File: src/rtl/vpifo_pkg.sv
// Shared vPIFO definitions: task opcodes and task-entry layout.
// Entry layout (MSB..LSB): {type, tree_id, payload}; the distributor decodes the same offsets.
package vpifo_pkg;

    localparam logic TASK_PUSH = 1'b1;
    localparam logic TASK_POP  = 1'b0;

    // Total entry width: payload + tree id + one type bit.
    function automatic int unsigned task_entry_w(input int unsigned ptw,
                                                 input int unsigned mtw,
                                                 input int unsigned tnb);
        return ptw + mtw + tnb + 1;
    endfunction

    // Payload occupies the low bits.
    function automatic int unsigned task_data_lsb();
        return 0;
    endfunction

    // Tree id sits directly above the payload.
    function automatic int unsigned task_tree_lsb(input int unsigned ptw,
                                                  input int unsigned mtw);
        return ptw + mtw;
    endfunction

    // Type bit is the entry MSB.
    function automatic int unsigned task_type_bit(input int unsigned ptw,
                                                  input int unsigned mtw,
                                                  input int unsigned tnb);
        return ptw + mtw + tnb;
    endfunction

endpackage

File: src/rtl/task_fifo.sv
// Synchronous FIFO with registered read data and count-based full/empty flags.
// A read on an empty FIFO is ignored and the output register holds its value.
module task_fifo #(
    parameter int unsigned WIDTH = 35,
    parameter int unsigned DEPTH = 4
) (
    input  logic             i_clk,
    input  logic             i_arst_n,
    input  logic             i_wr,
    input  logic [WIDTH-1:0] i_wdata,
    input  logic             i_rd,
    output logic [WIDTH-1:0] o_rdata,
    output logic             o_full,
    output logic             o_empty
);

    localparam int unsigned AW = (DEPTH > 1) ? $clog2(DEPTH) : 1;
    localparam int unsigned CW = $clog2(DEPTH + 1);

    logic [WIDTH-1:0] mem_q [DEPTH];
    logic [AW-1:0]    wr_ptr_q, wr_ptr_d;
    logic [AW-1:0]    rd_ptr_q, rd_ptr_d;
    logic [CW-1:0]    count_q, count_d;
    logic [WIDTH-1:0] rdata_q;
    logic             wr_en, rd_en;

    assign o_full  = (count_q == CW'(DEPTH));
    assign o_empty = (count_q == '0);
    assign o_rdata = rdata_q;

    // Writes into a full FIFO and reads from an empty one are suppressed here.
    assign wr_en = i_wr && !o_full;
    assign rd_en = i_rd && !o_empty;

    // Next pointer and occupancy values.
    always_comb begin
        wr_ptr_d = wr_ptr_q;
        rd_ptr_d = rd_ptr_q;
        count_d  = count_q;
        if (wr_en) begin
            wr_ptr_d = (wr_ptr_q == AW'(DEPTH - 1)) ? '0 : wr_ptr_q + 1'b1;
        end
        if (rd_en) begin
            rd_ptr_d = (rd_ptr_q == AW'(DEPTH - 1)) ? '0 : rd_ptr_q + 1'b1;
        end
        unique case ({wr_en, rd_en})
            2'b10:   count_d = count_q + 1'b1;
            2'b01:   count_d = count_q - 1'b1;
            default: count_d = count_q;
        endcase
    end

    // Storage, pointers and registered read port; reset wipes contents too.
    always_ff @(posedge i_clk or negedge i_arst_n) begin
        if (!i_arst_n) begin
            for (int i = 0; i < int'(DEPTH); i++) begin
                mem_q[i] <= '0;
            end
            wr_ptr_q <= '0;
            rd_ptr_q <= '0;
            count_q  <= '0;
            rdata_q  <= '0;
        end else begin
            if (wr_en) begin
                mem_q[wr_ptr_q] <= i_wdata;
            end
            // With count == 1 the write slot differs from the head, so the old head is read.
            if (rd_en) begin
                rdata_q <= mem_q[rd_ptr_q];
            end
            wr_ptr_q <= wr_ptr_d;
            rd_ptr_q <= rd_ptr_d;
            count_q  <= count_d;
        end
    end

endmodule

File: src/rtl/task_fifo_bank.sv
// Write side of the per-level task FIFOs: packs host requests into task entries and deals
// them round-robin over LEVEL FIFOs. A full target FIFO stalls the host (no skipping).
// Optional per-tree occupancy check: define TASK_FIFO_BANK_TREE_CHECK_EN.
module task_fifo_bank
    import vpifo_pkg::*;
#(
    parameter int unsigned PTW           = 16,
    parameter int unsigned MTW           = 16,
    parameter int unsigned LEVEL         = 4,
    parameter int unsigned TREE_NUM      = 4,
    parameter int unsigned FIFO_DEPTH    = 4,
    parameter int unsigned TREE_CAP      = 8,
    localparam int unsigned LEVEL_BITS    = (LEVEL > 1) ? $clog2(LEVEL) : 1,
    localparam int unsigned TREE_NUM_BITS = (TREE_NUM > 1) ? $clog2(TREE_NUM) : 1,
    localparam int unsigned ENTRY_W       = task_entry_w(PTW, MTW, TREE_NUM_BITS)
) (
    input  logic                            i_clk,
    input  logic                            i_arst_n,
    input  logic                            i_valid,
    input  logic                            i_type,
    input  logic [TREE_NUM_BITS-1:0]        i_tree_id,
    input  logic [PTW+MTW-1:0]              i_push_data,
    output logic                            o_ready,
    output logic                            o_drop,
    input  logic [LEVEL-1:0]                i_pop_TaskFIFO,
    output logic [LEVEL-1:0][ENTRY_W-1:0]   o_TaskFIFO_data,
    output logic [LEVEL-1:0]                o_TaskFIFO_empty
);

    localparam int unsigned DATA_LSB = task_data_lsb();
    localparam int unsigned TREE_LSB = task_tree_lsb(PTW, MTW);
    localparam int unsigned TYPE_BIT = task_type_bit(PTW, MTW, TREE_NUM_BITS);

    if ((FIFO_DEPTH == 0) || ((FIFO_DEPTH & (FIFO_DEPTH - 1)) != 0)) begin : g_bad_depth
        $error("FIFO_DEPTH must be a non-zero power of two");
    end
    if (TREE_CAP == 0) begin : g_bad_cap
        $error("TREE_CAP must be at least 1");
    end

    logic                  init_q;
    logic [LEVEL_BITS-1:0] rr_ptr_q, rr_ptr_d;
    logic [LEVEL-1:0]      full;
    logic [LEVEL-1:0]      wr_vec;
    logic [ENTRY_W-1:0]    entry;
    logic                  accept;
    logic                  drop;
    logic                  wr_en;

    // init_q keeps o_ready low until the first edge after reset release.
    assign o_ready = init_q && !full[rr_ptr_q];
    assign accept  = i_valid && o_ready;
    assign wr_en   = accept && !drop;

    // Pack the request; pops carry a zero payload.
    always_comb begin
        entry                                = '0;
        entry[TYPE_BIT]                      = i_type;
        entry[TREE_LSB +: TREE_NUM_BITS]     = i_tree_id;
        entry[DATA_LSB +: PTW+MTW]           = (i_type == TASK_PUSH) ? i_push_data : '0;
    end

    // Steer the write to the current round-robin target and advance the pointer.
    always_comb begin
        wr_vec   = '0;
        rr_ptr_d = rr_ptr_q;
        if (wr_en) begin
            wr_vec[rr_ptr_q] = 1'b1;
            rr_ptr_d = (rr_ptr_q == LEVEL_BITS'(LEVEL - 1)) ? '0 : rr_ptr_q + 1'b1;
        end
    end

    // Ready qualifier and round-robin pointer state.
    always_ff @(posedge i_clk or negedge i_arst_n) begin
        if (!i_arst_n) begin
            init_q   <= 1'b0;
            rr_ptr_q <= '0;
        end else begin
            init_q   <= 1'b1;
            rr_ptr_q <= rr_ptr_d;
        end
    end

`ifdef TASK_FIFO_BANK_TREE_CHECK_EN
    localparam int unsigned TCW = $clog2(TREE_CAP + 1);

    logic [TCW-1:0] tree_cnt_q [TREE_NUM];
    logic [TCW-1:0] cnt_sel;
    logic           drop_q;

    assign cnt_sel = tree_cnt_q[i_tree_id];
    assign o_drop  = drop_q;

    // A push into a saturated tree or a pop from an empty tree is consumed but discarded.
    always_comb begin
        drop = 1'b0;
        if (accept) begin
            if (i_type == TASK_PUSH) begin
                drop = (cnt_sel == TCW'(TREE_CAP));
            end else begin
                drop = (cnt_sel == '0);
            end
        end
    end

    // Per-tree occupancy counters and the registered drop pulse.
    always_ff @(posedge i_clk or negedge i_arst_n) begin
        if (!i_arst_n) begin
            for (int t = 0; t < int'(TREE_NUM); t++) begin
                tree_cnt_q[t] <= '0;
            end
            drop_q <= 1'b0;
        end else begin
            drop_q <= drop;
            if (wr_en) begin
                if (i_type == TASK_PUSH) begin
                    tree_cnt_q[i_tree_id] <= cnt_sel + 1'b1;
                end else begin
                    tree_cnt_q[i_tree_id] <= cnt_sel - 1'b1;
                end
            end
        end
    end
`else
    assign drop   = 1'b0;
    assign o_drop = 1'b0;
`endif

    for (genvar g = 0; g < int'(LEVEL); g++) begin : g_fifo
        task_fifo #(
            .WIDTH (ENTRY_W),
            .DEPTH (FIFO_DEPTH)
        ) u_task_fifo (
            .i_clk   (i_clk),
            .i_arst_n(i_arst_n),
            .i_wr    (wr_vec[g]),
            .i_wdata (entry),
            .i_rd    (i_pop_TaskFIFO[g]),
            .o_rdata (o_TaskFIFO_data[g]),
            .o_full  (full[g]),
            .o_empty (o_TaskFIFO_empty[g])
        );
    end

endmodule

File: config.mk
export PLATFORM = asap7
export DESIGN_NAME = task_fifo_bank
export DESIGN_NICKNAME = d
export VERILOG_FILES = /design/src/rtl/vpifo_pkg.sv /design/src/rtl/task_fifo.sv /design/src/rtl/task_fifo_bank.sv
export SDC_FILE = /design/constraint.sdc
export NUM_CORES = 1
export LEC_CHECK = 0
export BUFFER_PORTS_ARGS = -buffer_cell BUFx2_ASAP7_75t_R
export CAP_MARGIN = 20
export CORE_MARGIN = 1.2
export CORE_UTILIZATION = 31
export CORNER = TC
export DETAILED_ROUTE_END_ITERATION = 10
export HOLD_SLACK_MARGIN = 8.0
export MAX_ROUTING_LAYER = M5
export PLACE_DENSITY_LB_ADDON = 0.2
export SLEW_MARGIN = 20
export SYNTH_ARGS = -nofsm -noshare
export SYNTH_HDL_FRONTEND = slang
export SYNTH_SLANG_ARGS = --single-unit
File: constraint.sdc
# times in ps, capacitances in fF
create_clock -name i_clk -period 480 [get_ports i_clk]
set_clock_uncertainty 5 [all_clocks]
set_input_delay 0 -clock i_clk [delete_from_list [all_inputs] [get_ports i_clk]]
set_output_delay 0 -clock i_clk [all_outputs]
set_load 0.5 [all_outputs]
### Word level (Yosys, flattened, before mapping)

Index checks and enable logic that the tools add are counted.
Widths: inputs -> output; s select.

* output and inout bits: 146
* input port bits: 42
* logic and storage cells: 169
* register bits after elaboration: 731

* bitwise gates (word level): 8
* add/subtract/negate cells: 17
* reductions and logical operators: 32
* equal/unequal tests: 21
* magnitude comparators: 14
* muxes and demuxes: 43

Operators with widths (count)
* $bwmux 140: 4
* $mux 35: 12
* $bmux 35 s2: 4
* $demux 35 s2: 4
* $mux 32: 1
* $eq 2x2->1 const B: 13
* $ge 3x3->1 const B: 8
* $not 2->3: 8
* $pmux 3 s2: 4
* $add 2x1->2 const B: 9
* $mux 2: 9
* $logic_and 1x1->1: 15
* $add 3x1->3 const B: 4
* $eq 3x3->1 const B: 4
* $logic_not 3->1: 4
* $lt 3x1->1 const B: 4
* $sub 3x1->3 const B: 4
* $logic_not 1->1: 9
* $eq 2x1->1 const B: 4
* $reduce_bool 2->1: 4
* $mux 4: 1
* $lt 2x3->1 const B: 1
* $bmux 1 s2: 1
* $demux 1 s2: 1
* 2 further kinds: 3

### Logic depth before layout (Yosys ltp)

Gate-level depths: netlist (run 1).

* depth in word-level cells: 10
* mapped depth: 11
* depth with buffers taken out: 6

### Modules after synthesis

From an unflattened synthesis (run 1), not the netlist that was laid out.

* cell total of the unflattened synthesis: 3770
* area total of the unflattened synthesis: 534.867 µm²

By module, submodules not included
* task_fifo: instances 4, seq. area each 68.993 µm², cells each 926, area each 131.993 µm²
* task_fifo_bank: instances 1, seq. area each 1.137 µm², cells each 66, area each 6.896 µm²

### Worst setup path after synthesis (run 1)

OpenSTA, ideal clock, no wires.

* kind: register -> register
* start point: register rr_ptr_q[0]
* end point: register g_fifo[1].u_task_fifo.mem_q[20] (netlist bit)
* clock period less this slack: 348.8 ps
* stages on the path, launching flop included: 10
* setup time: 18.8 ps
* buffers on the path: 3
* required time: 456.2 ps
* setup slack: 131.2 ps
* arrival: 325.0 ps
* cell sequence: DFFASRHQNx1 > INVx1 > OA211x2 > OR4x1 > BUFx6f > BUFx12f > NAND3x2 > BUFx6f > AND2x2 > AO21x2

* word-level cells in the longest chain between the ends: 7
* elaborated cells between the ends (all ways): 12
* those cells by class: order compare (2); mux (5); reduce/logical (5)

Ends and longest elaborated chain
* from (decl): line task_fifo_bank.sv:42 `logic [LEVEL_BITS-1:0] rr_ptr_q, rr_ptr_d;`
* from (signal assigned): line task_fifo_bank.sv:80 `rr_ptr_q <= rr_ptr_d;`
* parallel branches: the longest is 5 deep, another holds $lt 2x3->1
* $mux 4 (*): line task_fifo_bank.sv:67 `if (wr_en) begin`
* $logic_and 1x1->1 (*): line task_fifo.sv:32 `assign wr_en = i_wr && !o_full;`
* to (signal, indexed assignment): line task_fifo.sv:65 `mem_q[wr_ptr_q] <= i_wdata;`
* to (decl): line task_fifo.sv:20 `logic [WIDTH-1:0] mem_q [DEPTH];`

Mark *: on every way between the ends. The select of a mux whose other input is x is not followed.
A chain may end at the register's enable or synchronous reset.

### Final worst setup path (run 1)

* start point: register rr_ptr_q[1]
* end point: register g_fifo[0].u_task_fifo.mem_q[47] (netlist bit)

* word-level cells in the longest chain between the ends: 7
* elaborated cells between the ends (all ways): 12
* those cells by class: order compare (2); mux (5); reduce/logical (5)

Ends and longest elaborated chain (line)
* parallel branches: the longest is 5 deep, another holds $lt 2x3->1
* $mux 4 (*): task_fifo_bank.sv:67
* $logic_and 1x1->1 (*): task_fifo.sv:32
* to (signal, indexed assignment): task_fifo.sv:65
* to (decl): task_fifo.sv:20

Marks and branches as above.

==> results.cfg, run 1 <==
[critical_path]
cp.arrival_ps = 539
startpoint_type = register
end_kind = register
critPathKind = reg2reg
r2r_end = g_fifo[0].u_task_fifo.mem_q[47]
r2r_cells = 9
r2r_setup_slack_ps = 16
timing.rr.start = rr_ptr_q[1]
worstPathMaxFanout = 54
cp.required_ps = 556

[clocking]
cts_buffers = 44
clk_pin_slew_ps = 16
cts-root-buf = BUFx8
cts_max_path_buffers = 3
htreeDepth = 2
hold_buffers = 203
cts_tree = done
cts_sinks = 731
clk_latency_ps = 104
cts_setup_buffers = 0

[hold_path]
hold_path.class = in2reg
holdCritStartpoint = i_push_data[7]
hold_end = g_fifo[0].u_task_fifo.mem_q[112]
hold-path-cell-count = 6

[yosys]
netlist_area_um2 = 529
syn_inst = 3607
async_flop_share_pct = 100
synth_largest_area_cell = DFFASRHQNx1
synth_cell_types = 35
netlist.area_leader.share_pct = 52.4
ys_ff_latch = 731
synth_ff_type = DFFASRHQNx1
yosysWarningCount = 1
ys_seq_area_share_pct = 52.4
yosys-top-cells-area = DFFASRHQNx1 52%, AO21x1 7.1%, OA211x2 6.3%
avgSynthCellArea_um2 = 0.147

[layout]
syn_to_final_growth_pct = 14.0
final_cell_count_no_fill = 4958
diodes = 0
final_net_count = 4587
drive_above_1_share_pct = 29.1

[route]
wirelength_mm = 12.5
drt_iter0_markers = 792
m3_length_mm = 6.25
num_vias = 35200
drc = 0
routedLengthm2_mm = 5.31
drtAntennaViolNets = 0
drtPass1Iterations = 4
wire_per_inst_um = 2.52
wl_m4_um = 688
via_per_inst = 7.09

[timing]
final.setup.tns_ps = 0
min_period_ps = 464
fmaxAchievable_ghz = 2.16
rsz0062_at_grt = false
holdWs_ps = 16.8
slew_violations = 0
finalHoldViolations = 0
timing.final.crit_share_pct = 96.6
max_slew.worst_pin.slew_ps = 225
relSlewSlack_pct = 29.6
setup-violations-final = 0

[grt]
grt_max_degree = 107
grt_pass1_wl_mm = 18.8
track_usage_pct = 10.1
grt.overflow.total = 0
grt_pass1_vias = 31500

[run_status]
outcome = finished, final reports clean

[placed_design]
place_congestion = 0.572
io_buffers = 186
dp_cells = 4677
hpwl_mm = 7.81

[floorplanning]
die-area_um2 = 1910
ios = 188
coreArea_um2 = 1690
dieHeight_um = 43.7
start_util_pct = 31.2
rows = 152
die_w_um = 43.7

[job]
maxCapViolCount = 0

[power_and_ir_drop]
ir_drop_mv = 5.93
power.density_nw_per_um2 = 14600
power.leakage_nw = 410
p_total_w = 0.00882
==> worst max-delay path, stage by stage (launching register included) <==
cell,delay [ps]
DFFASRHQNx1,80
INVx1,23
OA211x2,42
OR4x1,67
BUFx3,47
AND4x1,34
BUFx6f,33
NOR2x1,23
AO21x1,20
BUFx2,18
==> metrics by stage <==
step	setup WS, ps	util (%)	cell area [um2]
after detailed placement	52.4	33.6	569
after global placement	52.5	33.6	569
after CTS	29.5	35.6	603
after floorplan	131	-	561
after global routing	5.01	35.6	603
final	16.3	35.6	603
==> kinds of logic after synthesis <==
kind of cell    Yosys count  synth area share (%)
compound gates         1119                  21.5
xor+xnor                 25                 0.763
buf+inv                 749                  8.51
flops                   731                  52.4
other cells               2                0.0165
simple gates            981                  16.8
==> area by class of cell <==
class	count	area, um2
repair buffers	467	37.8
flip-flops and latches	731	277
inverters	443	19.4
clock buffers	69	17.7
tie cells	733	32.1
clock inverters	9	1.08
multi-input cells	2125	207
fillers	8201	1090
well taps	381	11.1
==> metal layers <==
layer	part of all wire [%]	global-route usage (%)	vias up
M1	-	-	12900
M7	0	-	-
M2	43	19.1	20800
M6	0	-	0
M4	5.5	1.30	190
M5	1.9	0.970	0
M3	50	16.2	1292
==> cells in the mapped netlist (6+ instances only) <==
| master | n |
|---|---|
| OR3x1 | 36 |
| OA211x2 | 284 |
| AOI21x1 | 111 |
| NAND3x2 | 6 |
| BUFx12f | 10 |
| NOR2x1 | 294 |
| AND2x2 | 178 |
| DFFASRHQNx1 | 731 |
| AND4x1 | 84 |
| INVx1 | 442 |
| AO21x2 | 66 |
| OAI21x1 | 6 |
| BUFx6f | 10 |
| AND3x1 | 15 |
| NAND2x1 | 351 |
| AO21x1 | 432 |
| XNOR2x2 | 20 |
| BUFx2 | 249 |
| BUFx3 | 34 |
| OA21x2 | 218 |
==> report_power, final <==
part	switching [W]	total (W)	internal (W)	leakage (nW)
Combinational	0.00176	0.00378	0.00202	246
Clock	0.000660	0.00143	0.000774	28.2
Sequential	0.000577	0.00360	0.00303	135
Total	0.00300	0.00882	0.00582	410
==> layout by cell type, fill, tap and decap left out, drive strengths merged <==
master,instances
OR5,3
DFFASRHQN,731
TIELO,1
AND4,84
NOR2,294
OA21,218
AND3,16
NAND2,356
OAI21,6
BUF,536
XOR2,3
CKINVDC,1
AO32,1
AOI21,111
XNOR2,22
NAND3,6
OR2,1
AND2,182
AO21,498
OR3,36
NOR3,1
OR4,2
OA211,284
INV,451
TIEHI,732
AO22,1
==> how the worst max path moves through the flow <==
stage	startpoint	end	slack (ps)	depth (start not counted)
finish	rr_ptr_q[1]	g_fifo[0].u_task_fifo.mem_q[47]	16	9
global route	rr_ptr_q[1]	g_fifo[0].u_task_fifo.mem_q[47]	5	9
CTS	rr_ptr_q[1]	g_fifo[0].u_task_fifo.mem_q[47]	29	9
detailed placement	rr_ptr_q[1]	g_fifo[0].u_task_fifo.mem_q[111]	52	8
global placement	rr_ptr_q[0]	g_fifo[3].u_task_fifo.mem_q[9]	53	7
floorplan	rr_ptr_q[0]	g_fifo[1].u_task_fifo.mem_q[20]	131	9
==> registers in the layout, indices dropped and copies added, names as in the netlist <==
signal and cells:
init_q 1, rr_ptr_q 2, g_fifo.u_task_fifo.wr_ptr_q 8, g_fifo.u_task_fifo.mem_q 560, g_fifo.u_task_fifo.count_q 12, g_fifo.u_task_fifo.rd_ptr_q 8, g_fifo.u_task_fifo.o_rdata 140
Note: power is estimated with default switching activity, not from simulation.
==> run 2: changes to the inputs <==
CORE_UTILIZATION = 60   (was 31)
REMOVE_ABC_BUFFERS = 1   (was not set)
==> run 2 against run 1 <==
  * Via count is 2.0% higher
  * Fmax up 0.75%
  * Final area decreased by 1.4%
  * Clock-buffer cell count fell by 7
  * Non-clock buffer count decreased by 43
  * Sequential cell count unchanged
  * Register-to-register slack better by 3 ps
  * Die area decreased by 46%
==> results.cfg, run 2 (synthesized netlist as in run 1, its figures left out) <==
[power_and_ir_drop]
intPower_w = 0.00571
clock_power_share_pct = 15.3
p_seq_share_pct = 41.8
power.density_nw_per_um2 = 14500
power.leakage_nw = 403
swShare_pct = 34.0
pwr-share-comb_pct = 42.9
power.switching_w = 0.00294
ir_drop_mv = 6.29

[clocking]
htreeDepth = 2
cts_tree = done
cts_max_path_buffers = 3
cts_buffers = 39
cts_sinks = 731
cts-root-buf = BUFx8
clk_latency_ps = 97
clk_pin_slew_ps = 18

[layout]
final_cell_count_no_fill = 4799
postLayoutCoreUtil_pct = 68.1
layout.cells.most_common_list = 732 x TIEHIx1, 731 x DFFASRHQNx1, 442 x INVx1
largest_reg_flops = 560
drive_above_1_share_pct = 28.3
syn_to_final_growth_pct = 12.4
final_net_count = 4539
diodes = 0
final_common_cell = TIEHIx1
top_register = g_fifo.u_task_fifo.mem_q

[grt]
track_usage_pct = 17.6
grt.overflow.total = 0
grt_pass1_wl_mm = 17.8
grt_pass1_vias = 30900
grt_max_degree = 107

[placed_design]
io_buffers = 186
place_congestion = 0.612
hpwl_mm = 6.59
dp_cells = 4557

[timing]
rsz0062_at_grt = false
fmaxAchievable_ghz = 2.17
min_period_ps = 460
timing.final.crit_share_pct = 95.9
holdWs_ps = 13.3
final.setup.tns_ps = 0
slew_violations = 0
relSlewSlack_pct = 1.80
max_slew.worst_pin.slew_ps = 314
finalHoldViolations = 0
setup-violations-final = 0

[critical_path]
slowest_stage = DFFASRHQNx1
end_kind = register
cp_top_family = buffers and inverters
cp_num_buf_inv = 3
crit_path_max_incr_delay_ps = 81
critPathKind = reg2reg
path_cells = INVx1 -> OA211x2 -> OR4x1 -> BUFx10 -> NAND3x2 -> BUFx6f -> OA21x2
cp.arrival_ps = 527
worstPathMaxFanout = 71
startpoint_type = register
cp.required_ps = 547

[floorplanning]
dieHeight_um = 32.1
coreArea_um2 = 872
die-area_um2 = 1030
ios = 188
die_w_um = 32.1
rows = 109
start_util_pct = 60.6

[route]
via_per_inst = 7.47
m3_length_mm = 5.88
drtAntennaViolNets = 0
wire_per_inst_um = 2.44
num_vias = 35900
drt_iter0_markers = 1352
drc = 0
drtPass1Iterations = 4
wl_m4_mm = 1.65
wirelength_mm = 11.7
routedLengthm2_mm = 4.01

[run_status]
outcome = finished, final reports clean

[hold_path]
hold_path.class = in2reg

[job]
maxCapViolCount = 0
-- run 2: area by class of cell --
cell class              count  area [um2]
fillers                  4499         278
tie cells                 733        32.1
well taps                 273        7.96
inverters                 443        19.4
multi-input cells        2125         207
repair buffers            424        34.2
clock inverters             8       0.860
clock buffers              62        16.0
flip-flops and latches    731         277
-- run 2: power groups by stage --
stage,clock [W],combinational [W],sequential (W)
2_1_floorplan,0,0.00281,0.00377
3_3_place_gp,0,0.00360,0.00365
3_5_place_dp,0,0.00364,0.00365
4_1_cts,0.00132,0.00369,0.00361
5_1_grt,0.00138,0.00389,0.00366
6_report,0.00132,0.00371,0.00361
-- run 2: layer usage --
metal,share of wire [%],GRT usage [%],up-vias
M7,0,-,-
M6,0,-,0
M5,1.6,1.48,0
M4,14,3.06,218
M3,50,27.9,2657
M2,34,33.8,20200
M1,-,-,12800
-- run 2: worst register-to-register path, stage delays in order, from the launching register on --
cell and delay [ps]:
DFFASRHQNx1 81, INVx1 25, OA211x2 43, OR4x1 72
BUFx10 56, NAND3x2 36, BUFx6f 60, OA21x2 57
-- run 2: metrics by stage --
| step | worst slack, ps | instance area, um2 | power [W] |
|---|---|---|---|
| finish | 19.8 | 595 | 0.00864 |
| global route | 12.0 | 595 | 0.00892 |
| CTS | 35.2 | 594 | 0.00863 |
| detailed placement | 42.8 | 565 | 0.00729 |
| global placement | 48.8 | 565 | 0.00725 |
| floorplan | -381 | 535 | 0.00658 |
-- run 2: timing repair --
item                                   in CTS  in global routing
hold buffers                              171                  1
setup buffers                               0                  0
endpoints found under the hold margin    1091                  1
-- run 2: worst paths after layout --
check	from	to	slack, ps	cells after the start
max reg2reg	rr_ptr_q[1]	g_fifo[0].u_task_fifo.mem_q[16]	20	7
min	i_type	g_fifo[2].u_task_fifo.mem_q[69]	13	4
min in group asynchronous	i_arst_n	g_fifo[1].u_task_fifo.mem_q[136]	21	6
max	rr_ptr_q[1]	g_fifo[0].u_task_fifo.mem_q[16]	20	7
max in group asynchronous	i_arst_n	g_fifo[1].u_task_fifo.mem_q[8]	246	7
min reg2reg	g_fifo[0].u_task_fifo.o_rdata[16]	g_fifo[0].u_task_fifo.o_rdata[16]	52	1
